This run uses the ASAP7 PDK with modified .lib files. The gates' delay, capacitance and power values were changed, so the results differ from those of the original ASAP7. The other PDK files (.lef, .gds, wire RC) are unchanged.

File: src/rtl/rom_loader.sv
// Byte-stream to word-memory loader: packs bytes little-endian into 32-bit words
// and writes them to consecutive word addresses of a 2^AW-byte target memory.
module rom_loader #(
   parameter int LOAD_WORDS = 32,
   parameter int AW         = 7
) (
   input  logic        clk,
   input  logic        rst,
   input  logic        start,
   input  logic        abort,
   input  logic        in_valid,
   input  logic [7:0]  in_data,
   output logic        in_ready,
   output logic        wen,
   output logic [31:0] w_addr_o,
   output logic [31:0] w_data_o,
   output logic        busy,
   output logic        done,
   output logic [5:0]  words_written
);

   typedef enum logic [1:0] {IDLE, COLLECT, WRITE, DONE} state_t;

   localparam logic [5:0]    LAST_WORD = 6'(LOAD_WORDS);
   localparam logic [AW-1:0] WORD_STEP = AW'(4);

   state_t        state_q, state_d;
   logic [AW-1:0] addr_q, addr_d;
   logic [1:0]    cnt_q, cnt_d;
   logic [31:0]   data_q, data_d;
   logic [5:0]    words_q, words_d;

   always_ff @(posedge clk) begin
      if (rst) begin
         state_q <= IDLE;
         addr_q  <= '0;
         cnt_q   <= '0;
         data_q  <= '0;
         words_q <= '0;
      end else begin
         state_q <= state_d;
         addr_q  <= addr_d;
         cnt_q   <= cnt_d;
         data_q  <= data_d;
         words_q <= words_d;
      end
   end

   always_comb begin
      state_d = state_q;
      addr_d  = addr_q;
      cnt_d   = cnt_q;
      data_d  = data_q;
      words_d = words_q;
      case (state_q)
         IDLE: begin
            // abort arriving alongside start suppresses the start
            if (start && !abort) begin
               state_d = COLLECT;
               addr_d  = '0;
               cnt_d   = '0;
               data_d  = '0;
               words_d = '0;
            end
         end
         COLLECT: begin
            if (abort) begin
               state_d = IDLE;
               cnt_d   = '0;
            end else if (in_valid) begin
               data_d[{cnt_q, 3'b000} +: 8] = in_data;
               cnt_d = cnt_q + 2'd1;
               if (cnt_q == 2'd3) state_d = WRITE;
            end
         end
         WRITE: begin
            if (abort) begin
               state_d = IDLE;
               cnt_d   = '0;
            end else begin
               addr_d  = addr_q + WORD_STEP;
               words_d = words_q + 6'd1;
               cnt_d   = '0;
               state_d = (words_q + 6'd1 == LAST_WORD) ? DONE : COLLECT;
            end
         end
         DONE: begin
            if (start) begin
               state_d = COLLECT;
               addr_d  = '0;
               cnt_d   = '0;
               data_d  = '0;
               words_d = '0;
            end
         end
         default: state_d = IDLE;
      endcase
   end

   // An abort landing on the write cycle cancels that write outright.
   assign wen           = (state_q == WRITE) && !abort;
   assign in_ready      = (state_q == COLLECT);
   assign busy          = (state_q == COLLECT) || (state_q == WRITE);
   assign done          = (state_q == DONE);
   assign w_addr_o      = {{(32-AW){1'b0}}, addr_q};
   assign w_data_o      = data_q;
   assign words_written = words_q;

endmodule

File: config.mk
export PLATFORM = asap7
export DESIGN_NAME = rom_loader
export DESIGN_NICKNAME = d
export VERILOG_FILES = /design/src/rtl/rom_loader.sv
export SDC_FILE = /design/constraint.sdc
export NUM_CORES = 1
export LEC_CHECK = 0
export BUFFER_PORTS_ARGS = -buffer_cell BUFx2_ASAP7_75t_R
export CAP_MARGIN = 20
export CORE_MARGIN = 2.5
export CORE_UTILIZATION = 35
export CORNER = TC
export CTS_BUF_LIST = BUFx16f_ASAP7_75t_R
export DETAILED_ROUTE_END_ITERATION = 10
export GPL_ROUTABILITY_DRIVEN = 1
export PLACE_DENSITY_LB_ADDON = 0.1
export SYNTH_ARGS = -nofsm -noshare
export SYNTH_HDL_FRONTEND = slang
export SYNTH_SLANG_ARGS = --single-unit
export TC_NLDM_LIB_FILES = /design/modified/asap7sc7p5t_AO_RVT_TT_nldm_211120.lib /design/modified/asap7sc7p5t_INVBUF_RVT_TT_nldm_220122.lib /design/modified/asap7sc7p5t_OA_RVT_TT_nldm_211120.lib /design/modified/asap7sc7p5t_SIMPLE_RVT_TT_nldm_211120.lib /design/modified/asap7sc7p5t_SEQ_RVT_TT_nldm_220123.lib
export TNS_END_PERCENT = 20
File: constraint.sdc
# times in ps, capacitances in fF
create_clock -name clk -period 220 [get_ports clk]
set_clock_uncertainty 10 [all_clocks]
set_input_delay 44 -clock clk [delete_from_list [all_inputs] [get_ports clk]]
set_output_delay 44 -clock clk [all_outputs]
set_load 1 [all_outputs]
File: asap7_excerpts/config.mk
# From asap7/config.mk (excerpt)
# A value set with ?= is a default, which the design's own settings replace.
export DONT_USE_CELLS          = *x1p*_ASAP7* *xp*_ASAP7*
export DONT_USE_CELLS          += SDF* ICG*
export IO_PLACER_H             ?= M4
export IO_PLACER_V             ?= M5
export PLACE_DENSITY ?= 0.60
export MIN_ROUTING_LAYER       ?= M2
export MIN_CLK_ROUTING_LAYER   ?= M4
export MAX_ROUTING_LAYER       ?= M7
File: asap7_excerpts/tech.lef
# From asap7/lef/asap7_tech_1x_201209.lef (excerpt)
LAYER M2
  TYPE ROUTING ;
  DIRECTION HORIZONTAL ;
  WIDTH 0.018 ;
  PITCH 0.045 0.036 ;
END M2
LAYER M3
  TYPE ROUTING ;
  DIRECTION VERTICAL ;
  PITCH 0.036 ;
  WIDTH 0.018 ;
END M3
LAYER M4
  TYPE ROUTING ;
  DIRECTION HORIZONTAL ;
  PITCH 0.048 ;
  WIDTH 0.024 ;
END M4
LAYER M5
  TYPE ROUTING ;
  DIRECTION VERTICAL ;
  PITCH 0.048 ;
  WIDTH 0.024 ;
END M5
LAYER M6
  TYPE ROUTING ;
  DIRECTION HORIZONTAL ;
  PITCH 0.064 ;
  WIDTH 0.032 ;
END M6
LAYER M7
  TYPE ROUTING ;
  DIRECTION VERTICAL ;
  PITCH 0.064 ;
  WIDTH 0.032 ;
  TYPE ROUTING ;
  DIRECTION VERTICAL ;
END M7
# From asap7/lef/asap7sc7p5t_28_R_1x_220121a.lef (excerpt)
SITE asap7sc7p5t
  CLASS CORE ;
  SIZE 0.054 BY 0.270 ;
END asap7sc7p5t
File: asap7_excerpts/setRC.tcl
# From asap7/setRC.tcl (excerpt)
# Resistance in kohm and capacitance in fF, per um of wire. Final timing uses extracted values instead.
set_layer_rc -layer M2 -resistance 4.62311E-02 -capacitance 1.84542E-01
set_layer_rc -layer M3 -resistance 3.63251E-02 -capacitance 1.53955E-01
set_layer_rc -layer M4 -resistance 2.03083E-02 -capacitance 1.89434E-01
set_layer_rc -layer M5 -resistance 1.93005E-02 -capacitance 1.71593E-01
set_layer_rc -layer M6 -resistance 1.18619E-02 -capacitance 1.76146E-01
set_layer_rc -layer M7 -resistance 1.25311E-02 -capacitance 1.47030E-01
set_wire_rc -signal -resistance 3.23151E-02 -capacitance 1.73323E-01
set_wire_rc -clock -resistance 5.13971E-02 -capacitance 1.44549E-01
File: asap7_excerpts/modified/cells.lib
/* Modified .lib (not the original ASAP7 values) */
/* An excerpt, not the whole library; the values are the modified ones that the flow read. Cells:
   for some kinds of gate, the type with the most instances after synthesis of the first run. It
   also covers part of the worst setup path after synthesis of the first run. Delay tables are given
   for some arcs of that path, cut to the rows and columns near its slews and loads. Where several
   tables fit an arc's edges, the slowest sets its delay; tables that set no delay on this path are
   left out. Further tables are examples, with their first few index points only. All files have the
   units and conditions of the first. Other cells, attributes and tables are omitted. */
/* /design/modified/asap7sc7p5t_AO_RVT_TT_nldm_211120.lib (modified) */
library (asap7sc7p5t_AO_RVT_TT_nldm_211120) {
  delay_model : table_lookup;
  capacitive_load_unit (1,ff);
  leakage_power_unit : "1pW";
  time_unit : "1ps";
  voltage_unit : "1V";
  nom_voltage : 0.7;
  lu_table_template (delay_template_7x7_x1) {
    variable_1 : input_net_transition;
    variable_2 : total_output_net_capacitance;
  }
  power_lut_template (power_template_7x7_x1) {
    variable_1 : input_transition_time;
    variable_2 : total_output_net_capacitance;
  }
  cell (AO32x1_ASAP7_75t_R) {
    area : 0.11664;
    leakage_power () {
      value : 205.78;
    }
    pin (Y) {
      direction : output;
      function : "(A1 * A2 * A3) + (B1 * B2)";
      max_capacitance : 46.08;
      internal_power () {
        related_pin : "B2";
        when : "(!A1 * !A2 * !A3 * B1)";
        rise_power (power_template_7x7_x1) {
          index_1 ("5, 10, 20");
          index_2 ("0.72, 1.44, 2.88");
          values ( \
            "0.090405, 0.0936839, 0.0970622", \
            "0.0881839, 0.091425, 0.0948886", \
            "0.0847756, 0.0871965, 0.0897565" \
          );
        }
      }
    }
    pin (A1) {
      direction : input;
      capacitance : 0.472255;
    }
    pin (A2) {
      direction : input;
      capacitance : 0.39186;
    }
    pin (A3) {
      direction : input;
      capacitance : 0.437407;
    }
    pin (B1) {
      direction : input;
      capacitance : 0.416468;
    }
    pin (B2) {
      direction : input;
      capacitance : 0.377065;
    }
  }
  cell (AOI221x1_ASAP7_75t_R) {
    area : 0.20412;
    pin (Y) {
      direction : output;
      function : "(!A1 * !B1 * !C) + (!A1 * !B2 * !C) + (!A2 * !B1 * !C) + (!A2 * !B2 * !C)";
      max_capacitance : 46.08;
      timing () {
        related_pin : "B2";
        timing_sense : negative_unate;
        timing_type : combinational;
        when : "(A1 * !A2 * B1 * !C)";
        cell_rise (delay_template_7x7_x1) {
          index_1 ("10, 20");
          index_2 ("0.72, 1.44");
          values ( \
            "13.2434, 16.9999", \
            "15.5409, 19.3342" \
          );
        }
      }
    }
    pin (A1) {
      direction : input;
      capacitance : 0.82934;
    }
    pin (A2) {
      direction : input;
      capacitance : 0.785334;
    }
    pin (B1) {
      direction : input;
      capacitance : 0.829042;
    }
    pin (B2) {
      direction : input;
      capacitance : 0.790639;
    }
    pin (C) {
      direction : input;
      capacitance : 0.817099;
    }
  }
}
/* /design/modified/asap7sc7p5t_INVBUF_RVT_TT_nldm_220122.lib (modified) */
library (asap7sc7p5t_INVBUF_RVT_TT_nldm_211120) {
  lu_table_template (delay_template_7x7_x1) {
    variable_1 : input_net_transition;
    variable_2 : total_output_net_capacitance;
  }
  power_lut_template (power_template_7x7_x1) {
    variable_1 : input_transition_time;
    variable_2 : total_output_net_capacitance;
  }
  cell (BUFx2_ASAP7_75t_R) {
    area : 0.0729;
    leakage_power () {
      value : 152.797;
    }
    pin (Y) {
      direction : output;
      function : "A";
      max_capacitance : 92.16;
      timing () {
        related_pin : "A";
        timing_sense : positive_unate;
        timing_type : combinational;
        cell_rise (delay_template_7x7_x1) {
          index_1 ("5, 10");
          index_2 ("1.44, 2.88");
          values ( \
            "13.8827, 16.6007", \
            "15.3399, 18.0009" \
          );
        }
      }
      internal_power () {
        related_pin : "A";
        rise_power (power_template_7x7_x1) {
          index_1 ("5, 10");
          index_2 ("1.44, 2.88");
          values ( \
            "0.132083, 0.138399", \
            "0.129312, 0.135104" \
          );
        }
      }
    }
    pin (A) {
      direction : input;
      capacitance : 0.507565;
    }
  }
  cell (INVx1_ASAP7_75t_R) {
    area : 0.04374;
    leakage_power () {
      value : 58.321;
    }
    pin (Y) {
      direction : output;
      function : "!A";
      max_capacitance : 46.08;
      timing () {
        related_pin : "A";
        timing_sense : negative_unate;
        timing_type : combinational;
        cell_rise (delay_template_7x7_x1) {
          index_1 ("5, 10, 20");
          index_2 ("0.72, 1.44, 2.88");
          values ( \
            "6.63086, 9.4476, 14.9525", \
            "8.35139, 11.1513, 16.6204", \
            "11.1295, 14.6579, 20.318" \
          );
        }
      }
    }
    pin (A) {
      direction : input;
      capacitance : 0.632327;
    }
  }
}
/* /design/modified/asap7sc7p5t_OA_RVT_TT_nldm_211120.lib (modified) */
library (asap7sc7p5t_OA_RVT_TT_nldm_211120) {
  lu_table_template (delay_template_7x7_x1) {
    variable_1 : input_net_transition;
    variable_2 : total_output_net_capacitance;
  }
  cell (OA21x2_ASAP7_75t_R) {
    area : 0.10206;
    leakage_power () {
      value : 334.305;
    }
    pin (Y) {
      direction : output;
      function : "(A1 * B) + (A2 * B)";
      max_capacitance : 92.16;
      timing () {
        related_pin : "A1";
        timing_sense : positive_unate;
        timing_type : combinational;
        cell_rise (delay_template_7x7_x1) {
          index_1 ("5, 10, 20");
          index_2 ("1.44, 2.88");
          values ( \
            "12.4106, 14.5805", \
            "13.3054, 15.4739", \
            "15.2532, 17.3887" \
          );
        }
      }
    }
    pin (A1) {
      direction : input;
      capacitance : 0.682261;
    }
    pin (A2) {
      direction : input;
      capacitance : 0.719416;
    }
    pin (B) {
      direction : input;
      capacitance : 0.704364;
    }
  }
}
/* /design/modified/asap7sc7p5t_SIMPLE_RVT_TT_nldm_211120.lib (modified) */
library (asap7sc7p5t_SIMPLE_RVT_TT_nldm_211120) {
  lu_table_template (delay_template_7x7_x1) {
    variable_1 : input_net_transition;
    variable_2 : total_output_net_capacitance;
  }
  cell (AND3x1_ASAP7_75t_R) {
    area : 0.08748;
    leakage_power () {
      value : 89.6764;
    }
    pin (Y) {
      direction : output;
      function : "(A * B * C)";
      max_capacitance : 46.08;
      timing () {
        related_pin : "A";
        timing_sense : positive_unate;
        timing_type : combinational;
        cell_rise (delay_template_7x7_x1) {
          index_1 ("5, 10, 20");
          index_2 ("0.72, 1.44");
          values ( \
            "13.799, 16.1819", \
            "14.6154, 17.0281", \
            "16.421, 18.7644" \
          );
        }
      }
    }
    pin (A) {
      direction : input;
      capacitance : 0.560267;
    }
    pin (B) {
      direction : input;
      capacitance : 0.525364;
    }
    pin (C) {
      direction : input;
      capacitance : 0.524675;
    }
  }
  cell (NAND2x1_ASAP7_75t_R) {
    area : 0.08748;
    leakage_power () {
      value : 120.431;
    }
    pin (Y) {
      direction : output;
      function : "(!A) + (!B)";
      max_capacitance : 46.08;
      timing () {
        related_pin : "A";
        timing_sense : negative_unate;
        timing_type : combinational;
        cell_rise (delay_template_7x7_x1) {
          index_1 ("5, 10, 20");
          index_2 ("0.72, 1.44, 2.88");
          values ( \
            "8.50922, 10.9399, 15.6807", \
            "9.91585, 12.4263, 17.1513", \
            "12.9156, 15.3787, 20.1622" \
          );
        }
      }
    }
    pin (A) {
      direction : input;
      capacitance : 1.0694;
    }
    pin (B) {
      direction : input;
      capacitance : 1.06956;
    }
  }
  cell (NOR2x1_ASAP7_75t_R) {
    area : 0.08748;
    leakage_power () {
      value : 77.139;
    }
    pin (Y) {
      direction : output;
      function : "(!A * !B)";
      max_capacitance : 46.08;
      timing () {
        related_pin : "A";
        timing_sense : negative_unate;
        timing_type : combinational;
        cell_rise (delay_template_7x7_x1) {
          index_1 ("5, 10");
          index_2 ("0.72, 1.44, 2.88");
          values ( \
            "6.07748, 7.91469, 11.534", \
            "7.06208, 8.91379, 12.5519" \
          );
        }
      }
    }
    pin (A) {
      direction : input;
      capacitance : 0.881197;
    }
    pin (B) {
      direction : input;
      capacitance : 0.895118;
    }
  }
  cell (OR3x1_ASAP7_75t_R) {
    area : 0.08748;
    leakage_power () {
      value : 106.689;
    }
    pin (Y) {
      direction : output;
      function : "(A) + (B) + (C)";
      max_capacitance : 46.08;
      timing () {
        related_pin : "B";
        timing_sense : positive_unate;
        timing_type : combinational;
        cell_fall (delay_template_7x7_x1) {
          index_1 ("20, 40");
          index_2 ("0.72, 1.44");
          values ( \
            "32.2047, 35.9353", \
            "36.8643, 40.6403" \
          );
        }
      }
      timing () {
        related_pin : "C";
        timing_sense : positive_unate;
        timing_type : combinational;
        cell_fall (delay_template_7x7_x1) {
          index_1 ("10, 20, 40");
          index_2 ("1.44, 2.88");
          values ( \
            "33.9776, 40.1658", \
            "36.1445, 42.3071", \
            "40.0167, 46.222" \
          );
        }
      }
    }
    pin (A) {
      direction : input;
      capacitance : 0.668405;
    }
    pin (B) {
      direction : input;
      capacitance : 0.62496;
    }
    pin (C) {
      direction : input;
      capacitance : 0.625283;
    }
  }
  cell (OR5x1_ASAP7_75t_R) {
    area : 0.11664;
    pin (Y) {
      direction : output;
      function : "(A) + (B) + (C) + (D) + (E)";
      max_capacitance : 46.08;
      timing () {
        related_pin : "E";
        timing_sense : positive_unate;
        timing_type : combinational;
        cell_fall (delay_template_7x7_x1) {
          index_1 ("10, 20, 40");
          index_2 ("0.72, 1.44, 2.88");
          values ( \
            "48.3913, 53.093, 60.6704", \
            "50.3514, 55.0585, 62.6296", \
            "53.7112, 58.4326, 65.993" \
          );
        }
      }
    }
    pin (A) {
      direction : input;
      capacitance : 0.583827;
    }
    pin (B) {
      direction : input;
      capacitance : 0.530724;
    }
    pin (C) {
      direction : input;
      capacitance : 0.528847;
    }
    pin (D) {
      direction : input;
      capacitance : 0.529559;
    }
    pin (E) {
      direction : input;
      capacitance : 0.571717;
    }
  }
  cell (TIELOx1_ASAP7_75t_R) {
    area : 0.04374;
    leakage_power () {
      value : 1.88737;
    }
    pin (L) {
      direction : output;
      function : "0";
    }
  }
  cell (XNOR2x2_ASAP7_75t_R) {
    area : 0.16038;
    leakage_power () {
      value : 385.555;
    }
    pin (Y) {
      direction : output;
      function : "(A * B) + (!A * !B)";
      max_capacitance : 92.16;
      timing () {
        related_pin : "A";
        timing_sense : positive_unate;
        timing_type : combinational;
        when : "B";
        cell_rise (delay_template_7x7_x1) {
          index_1 ("5, 10, 20");
          index_2 ("1.44, 2.88");
          values ( \
            "15.6409, 18.2805", \
            "16.4655, 19.1048", \
            "18.0713, 20.7018" \
          );
        }
      }
    }
    pin (A) {
      direction : input;
      capacitance : 0.972655;
    }
    pin (B) {
      direction : input;
      capacitance : 0.940348;
    }
  }
}
/* /design/modified/asap7sc7p5t_SEQ_RVT_TT_nldm_220123.lib (modified) */
library (asap7sc7p5t_SEQ_RVT_TT_nldm_220123) {
  lu_table_template (delay_template_7x7) {
    variable_1 : input_net_transition;
    variable_2 : total_output_net_capacitance;
  }
  power_lut_template (passive_power_template_7x1) {
    variable_1 : input_transition_time;
  }
  cell (DFFHQNx1_ASAP7_75t_R) {
    area : 0.2916;
    leakage_power () {
      value : 277.982;
    }
    pin (QN) {
      direction : output;
      function : "IQN";
      max_capacitance : 46.08;
      timing () {
        related_pin : "CLK";
        timing_sense : non_unate;
        timing_type : rising_edge;
        cell_fall (delay_template_7x7) {
          index_1 ("5, 10, 20");
          index_2 ("2.88, 5.76");
          values ( \
            "50.6926, 61.3792", \
            "52.1875, 62.8744", \
            "55.0007, 65.6903" \
          );
        }
      }
    }
    pin (CLK) {
      direction : input;
      capacitance : 0.526957;
      internal_power () {
        when : "(!D * !QN)";
        fall_power (passive_power_template_7x1) {
          index_1 ("5, 10, 20");
          values ( \
            "0.625482, 0.621741, 0.615312" \
          );
        }
      }
    }
    pin (D) {
      direction : input;
      capacitance : 0.620292;
    }
    ff (IQN,IQNN) {
      clocked_on : "CLK";
      next_state : "!D";
    }
  }
}
# results with the modified .lib
---- Cells and area after synthesis of the first run, for the excerpt's cell types ----
instances and area
  cell                           count  area of all instances (um^2)
  BUFx2                          67     4.884
  INVx1                          49     2.143
  DFFHQNx1                       47     13.705
  AO32x1                         32     3.732
  OA21x2                         11     1.123
  OR3x1                          11     0.962
  AND3x1                         7      0.612
  NOR2x1                         7      0.612
  NAND2x1                        5      0.437
  OR5x1                          3      0.350
  AOI221x1                       2      0.408
  XNOR2x2                        1      0.160
  TIELOx1                        1      0.044
  types not in the excerpt (13)  44     4.680
  total                          287    33.855

---- Cell delays on the worst setup path before layout of the first run ----
Ideal clock, no wire load.
start of the path
  path type ............................... register to register
  clock arrival at the launching flip-flop .. 0.0 ps
arcs
  cell      timing arc  transitions  input transition (ps)  load (fF)  arc delay (ps)  output arrival (ps)
  DFFHQNx1  CLK->QN     rise->fall   0.0                    3.40       51.1            51.1
  OR3x1     B->Y        fall->fall   32.9                   0.57       34.4            85.6
  OR5x1     E->Y        fall->fall   11.8                   2.84       60.8            146.4
  OR3x1     C->Y        fall->fall   32.5                   1.70       39.7            186.1
  AOI221x1  B2->Y       fall->rise   19.4                   0.62       14.9            200.9
end of the path
  arrival time ............................ 200.9 ps
  required time ........................... 191.5 ps
  setup slack ............................. -9.5 ps

# results with the modified .lib
==> results.md, run 1 <==
- WL M3: 348 µm
- Pwr Total: 758.1 µW
- Final-layout fill cell count: 509
- Area growth syn-to-layout: 16.45%
- FP Rows: 35
- Commonest non-fill, non-tap cell in the layout: BUFx2
- Yosys reg bits: 47
- Port Buf Inserts: 59
- Number of DRC markers in iteration 0: 65
- Share of cells above drive strength 1: 34.57%
- HP Class: in2reg
- Worst EP arrival: 160 ps
- DR vias/cell: 6.213
- Syn Area/Cell: 0.1180 µm²
- Aggregate global-route resource usage: 4.524%
- Die extent in x: 14.84 µm
- Required @ worst endpoint: 166 ps
- GRT Residual Overflow: 0
- Critical path, cell by cell: BUFx3, NAND2x1, INVx2, BUFx2
- Final HPWL DP: 663.6 µm
- CTS tree: done
- Clk Latency, worst-skew pair: 34 ps
- Peak per-stage delay on the critical path: 46 ps
- Final hold vios: 0
- TritonCTS Sinks: 47
- First-pass GRT wire length: 1.275 mm
- I/O pins: 87
- Critical path buffer and inverter count: 3
- Max Cap Violations: 0
- Inserted Clock Buffers: 5
- Max-slew violations: 0
- Synthesized instance count: 287
- Initial cell density of the core: 36.65%
- Root Driver: BUFx16f
- Share of total power in the clock network: 31.3%
- Ratio of final minimum period to clock period: 97.16%
- Switching share of power: 32.13%
- Syn. warnings: 1
- DR WL/cell: 2.114 µm
- Crit path kind: reg2out
- Sequential power share: 40.9%
- CP Capture Type: primary output
- Synth Cell Area: 33.86 µm²
- Logic gate share of total power: 27.8%
- Post-synthesis sequential area ratio: 40.48%
- Status: complete, no violations
- Worst path top cell family by delay: buffers and inverters
- Peak Freq: 4.678 GHz
- DRC viols: 0
- Int Power: 514.5 µW
- Ant diodes: 0
- Power per cell area: 19230 nW/µm²
- Die H: 14.84 µm
- Largest net degree at the start of global routing: 34
- M2 wire length: 332 µm
- Synth area leaders: DFFHQNx1 40%, BUFx2 14%, AO32x1 11%, INVx1 6.3%, OA21x2 3.3%
- Yosys top cell by area: DFFHQNx1
- Routed via count: 2448
- Worst-Margin Slew: 66.55 ps
- Leakage: 0.04696 µW
- Core box area: 92.36 µm²
- Setup Viol. Count Final: 0
- CP Max Fanout: 10
- Final Critical Period: 213.8 ps
- H-tree levels: 2
- Worst vdd ir: 5.298 mV
- Hold Slack: 26.29 ps
- CTS Hold Bufs: 0
- RSZ-0062 raised after global routing: true
- Nets: 336
- Detail Route Antenna Nets: 0
- Area of the multi-input gates: 12.67 µm²
- DIE AREA: 220.1 µm²
- Clock transition at path regs: 11 ps
- Yosys cell types: 26
- Switching power: 243.6 µW
- Startpoint class of the critical path: register
- Layout Utilization: 42.68%
- Vias in the first global route: 2249
- DR WL M4: 80 µm
- First-pass iteration count of the detailed router: 4
- Register Area: 13.71 µm²
- Commonest cells after routing, fill and taps aside: 58 x BUFx2, 50 x INVx1, 47 x DFFHQNx1, 32 x AO32x1, 27 x TIELOx1
- DRT Wirelength: 833 µm
- CP max stage cell: DFFHQNx1
- Slew margin rel.: 79.20%
- GPL Wtd Cong: 0.5395
- Clk buf depth: 2
- Synth top area share: 40.48%
-- cells in the mapped netlist --
| cell | instances |
|---|---|
| AO21x1 | 9 |
| OR5x1 | 3 |
| NOR2x1 | 7 |
| BUFx2 | 67 |
| AOI221x1 | 2 |
| DFFHQNx1 | 47 |
| AO221x1 | 2 |
| OA21x2 | 11 |
| AND2x2 | 6 |
| AND3x1 | 7 |
| INVx2 | 2 |
| AO33x2 | 1 |
| AO32x1 | 32 |
| AOI211x1 | 1 |
| XOR2x2 | 1 |
| OA211x2 | 6 |
| OR3x1 | 11 |
| AND5x1 | 1 |
| BUFx6f | 2 |
| INVx1 | 49 |
| OR2x2 | 5 |
| XNOR2x2 | 1 |
| NAND2x1 | 5 |
| TIELOx1 | 1 |
| OAI21x1 | 3 |
| AOI21x1 | 5 |
-- sequential cells by signal, summed over array words and instances (netlist names) --
| name | cells |
|---|---|
| w_data_o | 32 |
| words_written | 6 |
| addr_q | 5 |
| cnt_q | 2 |
| state_q | 2 |
-- through the flow --
stage | TNS [ps] | std cells | worst slack, ps | cell area, µm²
2_1_floorplan | -34.78 | 313 | -8.500 | 34.99
3_3_place_gp | 0 | 384 | 6.476 | 37.12
3_5_place_dp | 0 | 384 | 6.387 | 37.12
4_1_cts | 0 | 394 | 4.540 | 39.41
5_1_grt | -1.472 | 394 | -1.472 | 39.42
6_report | 0 | 394 | 6.247 | 39.42
-- metal layers --
layer / part of all wire (%) / global-route usage [%]
M4: 9.6 / 2.640
M2: 40 / 9.168
M3: 42 / 8.020
M7: 0 / 0
M6: 0 / 0
M5: 8.5 / 2.491
-- worst paths after layout --
| check | endpoint | slack (ps) | from | cells after the start |
|---|---|---|---|---|
| worst max-delay path | in_ready | 6 | state_q[1] | 4 |
| worst max register to register | state_q[1] | 8 | words_written[0] | 4 |
| worst min-delay path | w_data_o[23] | 26 | in_data[7] | 2 |
| worst min register to register | w_data_o[11] | 45 | w_data_o[11] | 2 |
-- power by group through the flow --
stage | Combinational (µW) | Sequential (µW) | Clock [µW]
3_5_place_dp | 204 | 316 | 0
2_1_floorplan | 170 | 315 | 0
4_1_cts | 212 | 310 | 242
3_3_place_gp | 205 | 317 | 0
5_1_grt | 225 | 310 | 248
6_report | 211 | 310 | 238
-- cells by family (layout without fill, tap and decap cells) --
group	Yosys count	in the layout	share of synthesized area, %
buffers and inverters	120	131	21.96
AOI/OAI and AO/OA	72	72	24.50
DFF	47	47	40.48
and+or+nand+nor	45	45	11.97
xor gates and xnor gates	2	2	0.9475
other	1	27	0.1292
-- repair_timing --
action,4_1_cts,5_1_grt
pin swaps,1,0
setup endpoints to repair,1,1
cloned,0,0
setup buffers,2,0
gates resized for setup,0,1
-- area by class of cell --
| type | instances | area share, % |
|---|---|---|
| Sequential cell | 47 | 34.76 |
| Multi-Input combinational cell | 119 | 32.14 |
| Timing Repair Buffer | 72 | 13.98 |
| Inverter | 51 | 5.732 |
| Tap cell | 70 | 5.178 |
| Clock buffer | 5 | 4.068 |
| Tie cell | 27 | 2.996 |
| Clock inverter | 3 | 1.146 |
Note: power is estimated with default switching activity, not from simulation.
==> inputs of run 2 (changes only) <==
- CORE_UTILIZATION: 35 -> 40
# results with the modified .lib
==> run 2 against run 1 <==
- sequential cell count is the same
- sequential power is essentially flat
- worst hold slack lost 1.7 ps
- fmax grew 0.68%
- largest power group unchanged
- critical path depth is the same
- non-clock buffer count grew 2
- critical path type unchanged
- register-to-register slack gained 4 ps
==> results.md, run 2 (same netlist as run 1, synthesis figures left out) <==
- Power per cell area: 19870 nW/µm²
- DR vias/cell: 6.089
- Clock transition at path regs: 12 ps
- Peak Freq: 4.710 GHz
- Routed via count: 2387
- CP max stage cell: DFFHQNx1
- CTS tree: done
- Worst EP arrival: 158 ps
- Max-slew violations: 0
- Detail Route Antenna Nets: 0
- GRT Residual Overflow: 0
- Worst path top cell family by delay: flip-flops
- I/O pins: 87
- DR WL/cell: 2.048 µm
- Pwr Total: 791.4 µW
- Worst vdd ir: 4.805 mV
- Sequential power share: 39.1%
- Startpoint class of the critical path: register
- Final hold vios: 0
- GPL Wtd Cong: 0.5118
- CP Max Fanout: 3
- PnR worst setup slack: 7.684 ps
- Root Driver: BUFx16f
- CP Capture Type: primary output
- Clk buf depth: 2
- Die extent in x: 14.20 µm
- First-pass GRT wire length: 1.202 mm
- RSZ-0062 raised after global routing: false
- Grt M2 use: 9.163%
- Switching share of power: 31.14%
- HP Class: in2reg
- Final HPWL DP: 640.7 µm
- First-pass iteration count of the detailed router: 3
- Worst-Margin Slew: 73.84 ps
- Initial cell density of the core: 41.64%
- Switching power: 246.5 µW
- Critical path, cell by cell: INVx2, OR3x2, INVx1, BUFx2
- Critical path buffer and inverter count: 3
- Int Power: 544.9 µW
- DRC viols: 0
- Vias in the first global route: 2296
- Max Cap Violations: 0
- Grt M3 use: 8.949%
- DRT Wirelength: 803 µm
- Number of DRC markers in iteration 0: 52
- Status: complete, no violations
- Hold Slack: 24.56 ps
- Ant diodes: 0
- R2r setup slk: 11 ps
- Peak per-stage delay on the critical path: 49 ps
- Slew margin rel.: 76.93%
- H-tree levels: 2
- Critical Path Start: state_q[0]
- Ratio of final minimum period to clock period: 96.51%
- FP Rows: 33
- Commonest cells after routing, fill and taps aside: 59 x BUFx2, 49 x INVx1, 47 x DFFHQNx1, 32 x AO32x1, 27 x TIELOx1
- Share of cells above drive strength 1: 35.58%
- Logic gate share of total power: 27.7%
- Setup Viol. Count Final: 0
- Aggregate global-route resource usage: 4.769%
- Final-layout fill cell count: 461
- Port Buf Inserts: 59
- Max reg flops: 32
- Inserted Clock Buffers: 5
- Core box area: 81.31 µm²
- Area growth syn-to-layout: 17.66%
- Required @ worst endpoint: 166 ps
- Pre-CTS WS: 1.929 ps
- Share of total power in the clock network: 33.2%
- Crit path kind: reg2out
- M4 Use GR: 3.042%
- Final Critical Period: 212.3 ps
- Nets: 338
- Hold path startpoint: in_data[1]
- R2R Path Start: words_written[2]
- Leakage: 0.04794 µW
- Most Used Layer, Global Route: M2
- Largest net degree at the start of global routing: 34
- Commonest non-fill, non-tap cell in the layout: BUFx2
- DIE AREA: 201.6 µm²
- TritonCTS Sinks: 47
- Die H: 14.20 µm
- Clk Latency, worst-skew pair: 33 ps
==> run 2: cell count changes in the layout (fill, tap and decap cells not counted) <==
cell | previous run | this run
BUFx16f | 5 | 6
BUFx2 | 58 | 59
BUFx6f | 1 | 2
INVx1 | 50 | 49
INVx4 | 1 | 0
INVx5 | 0 | 1
OR3x1 | 11 | 10
OR3x2 | 0 | 1
==> run 2: worst paths after layout <==
check,endpoint,cells after the start
worst max register to register,state_q[1],4
worst min register to register,w_data_o[14],2
worst max-delay path,wen,4
worst min-delay path,w_data_o[1],2
==> run 2: power by group through the flow <==
| stage | Sequential, µW | Combinational (µW) | Clock, µW |
|---|---|---|---|
| after floorplan | 315 | 170 | 0 |
| after global routing | 310 | 234 | 274 |
| after detailed placement | 316 | 209 | 0 |
| after CTS | 310 | 212 | 266 |
| after global placement | 316 | 209 | 0 |
| final | 310 | 219 | 263 |
==> run 2: worst register-to-register path: cells and delay by family, from the launching register on <==
family / cells / stage delay (ps)
compound gates: 1 / 16
flops: 1 / 46
simple gates: 3 / 126
==> run 2: repair_timing <==
action / in CTS / in global routing
setup buffers: 1 / 2
endpoints found under the setup margin: 1 / 1
pin swaps: 1 / 0
resized for setup: 1 / 0
hold buffers: 0 / 0
==> run 2: routing by layer <==
| layer | vias up | routed length [µm] |
|---|---|---|
| M1 | 972 | - |
| M2 | 1232 | 293 |
| M3 | 130 | 342 |
| M4 | 53 | 97 |
| M5 | 0 | 70 |
| M6 | 0 | 0 |
| M7 | - | 0 |
==> run 2: metrics by stage <==
| step | instances | setup TNS (ps) | utilization, % | instance area [µm²] |
|---|---|---|---|---|
| after detailed placement | 381 | 0 | 45.69 | 37.15 |
| after global placement | 381 | 0 | 45.69 | 37.15 |
| final | 392 | 0 | 48.99 | 39.83 |
| after global routing | 392 | 0 | 48.99 | 39.83 |
| after CTS | 390 | 0 | 48.70 | 39.60 |
| after floorplan | 313 | -34.78 | - | 34.99 |
==> run 2: area by class of cell <==
cell class	instances	area [µm²]	area share, %
well taps	66	1.925	4.832
flip-flops and latches	47	13.71	34.41
repair buffers	74	5.730	14.39
inverters	51	2.260	5.673
tie cells	27	1.181	2.965
clock inverters	2	0.4228	1.061
clock buffers	6	1.925	4.832
multi-input cells	119	12.68	31.84
==> inputs of run 3 (changes only) <==
- CELL_PAD_IN_SITES_DETAIL_PLACEMENT: unset -> 0
- CELL_PAD_IN_SITES_GLOBAL_PLACEMENT: unset -> 2
- CORE_UTILIZATION: 40 -> 28
# results with the modified .lib
==> run 3 against run 2 <==
- utilization fell by 14 points
- cell count rose by 3.6%
- via count rose by 0.13%
- sequential power barely moved
- sequential cell count did not move
- wire length rose by 8.1%
- global-route usage fell by 0.72 points
- critical endpoint unchanged
- highest routed layer unchanged
==> results.md, run 3 (same netlist as run 1, synthesis figures left out) <==
- Status: complete, no violations
- Root Driver: BUFx16f
- Final non-filler cell total: 406
- Crit path kind: reg2out
- Final Critical Period: 218.4 ps
- Placed Instances: 396
- Final HPWL DP: 689.2 µm
- Commonest cells after routing, fill and taps aside: 58 x BUFx2, 50 x INVx1, 47 x DFFHQNx1, 32 x AO32x1, 27 x TIELOx1
- Clk Latency, worst-skew pair: 34 ps
- CTS tree: done
- Required @ worst endpoint: 166 ps
- First-pass GRT wire length: 1.300 mm
- Worst EP arrival: 164 ps
- HP Class: in2reg
- Hold Slack: 25.44 ps
- Die extent in x: 16.00 µm
- FP Rows: 39
- Initial cell density of the core: 29.47%
- Aggregate global-route resource usage: 4.045%
- Port Buf Inserts: 59
- Placed inst area: 37.76 µm²
- Vias in the first global route: 2313
- I/O pins: 87
- Max-slew violations: 0
- H-tree levels: 2
- Worst vdd ir: 7.231 mV
- Sequential power share: 40.6%
- Core box area: 114.9 µm²
- Largest net degree at the start of global routing: 34
- Nets: 340
- Number of DRC markers in iteration 0: 44
- Ant diodes: 0
- DIE AREA: 255.8 µm²
- Share of cells above drive strength 1: 35.67%
- Share of total power in the clock network: 30.9%
- DR WL/cell: 2.138 µm
- Area growth syn-to-layout: 17.74%
- Final-layout fill cell count: 584
- TritonCTS Sinks: 47
- CP Max Fanout: 4
- Die H: 16.00 µm
- Post-layout instance area: 39.86 µm²
- DRC viols: 0
- Switching share of power: 32.19%
- Setup Viol. Count Final: 0
- Startpoint class of the critical path: register
- Final hold vios: 0
- CP Capture Type: primary output
- Max Cap Violations: 0
- Switching power: 246.7 µW
- RSZ-0062 raised after global routing: true
- Inserted Clock Buffers: 5
- First-pass iteration count of the detailed router: 4
- Clock transition at path regs: 11 ps
- Int Power: 519.7 µW
- Detail Route Antenna Nets: 0
- Worst-Margin Slew: 64.05 ps
- Leakage: 0.04773 µW
- GPL Wtd Cong: 0.5352
- Ratio of final minimum period to clock period: 99.25%
- DRT Wirelength: 868 µm
- Logic gate share of total power: 28.5%
- Slew margin rel.: 79.98%
- Commonest non-fill, non-tap cell in the layout: BUFx2
- DR vias/cell: 5.887
- Clk buf depth: 2
- Peak Freq: 4.580 GHz
- CTS Hold Bufs: 0
- GRT Residual Overflow: 0
- Pwr Total: 766.4 µW
- Max reg flops: 32
- Power per cell area: 19230 nW/µm²
- Routed via count: 2390
## run 3: changes by cell type in the layout (fill, tap and decap cells not counted), sizes merged
cell,before,now
INV,52,54
CKINVDC,1,0
BUF,80,81
## run 3: area by class of cell
type / instances / area [µm²] / area share (%)
clock inverter: 3 / 0.2479 / 0.6218
inverter: 51 / 2.260 / 5.669
tap: 78 / 2.274 / 5.706
tie: 27 / 1.181 / 2.963
multi-input combinational: 119 / 12.73 / 31.93
timing repair buffer: 76 / 5.861 / 14.70
sequential: 47 / 13.71 / 34.38
clock buffer: 5 / 1.604 / 4.023
## run 3: power by group through the flow
| stage | combinational (µW) | clock [µW] | sequential [µW] |
|---|---|---|---|
| after detailed placement | 212 | 0 | 318 |
| after global routing | 236 | 248 | 311 |
| after global placement | 215 | 0 | 318 |
| after CTS | 218 | 241 | 311 |
| after floorplan | 170 | 0 | 315 |
| final | 219 | 237 | 311 |
## run 3: metrics by stage
step | utilization, % | setup TNS (ps) | worst slack (ps)
final | 34.70 | 0 | 1.647
after global routing | 34.70 | -4.739 | -4.739
after CTS | 34.65 | -0.6603 | -0.6603
after detailed placement | 32.88 | 0 | 8.496
after global placement | 32.88 | 0 | 12.15
after floorplan | - | -34.78 | -8.500
## run 3: final timing paths
check / endpoint / cells after the start / start / slack [ps]
worst max-delay path: wen / 4 / state_q[0] / 2
worst min-delay path: w_data_o[24] / 2 / in_data[0] / 25
worst max register to register: state_q[1] / 4 / words_written[1] / 13
worst min register to register: w_data_o[11] / 2 / w_data_o[11] / 45
## run 3: repair_timing
action | in CTS | in global routing
resized for setup | 1 | 1
pin swaps | 1 | 1
setup endpoints to repair | 1 | 2
hold endpoints to repair | 0 | 0
setup buffers | 2 | 0
gates cloned | 0 | 0
## run 3: worst max-delay path, cell delays in order, from the launching register on
cell	delay [ps]
DFFHQNx1	48
INVx2	10
OR3x1	40
INVx1	16
BUFx3	16
## run 3: metal layers
metal	up-vias	wire length [µm]	GRT usage, %
M1	976	-	-
M2	1229	338	7.927
M3	137	377	7.383
M4	48	93	2.717
M5	0	59	1.908
M6	0	0	0
M7	-	0	0
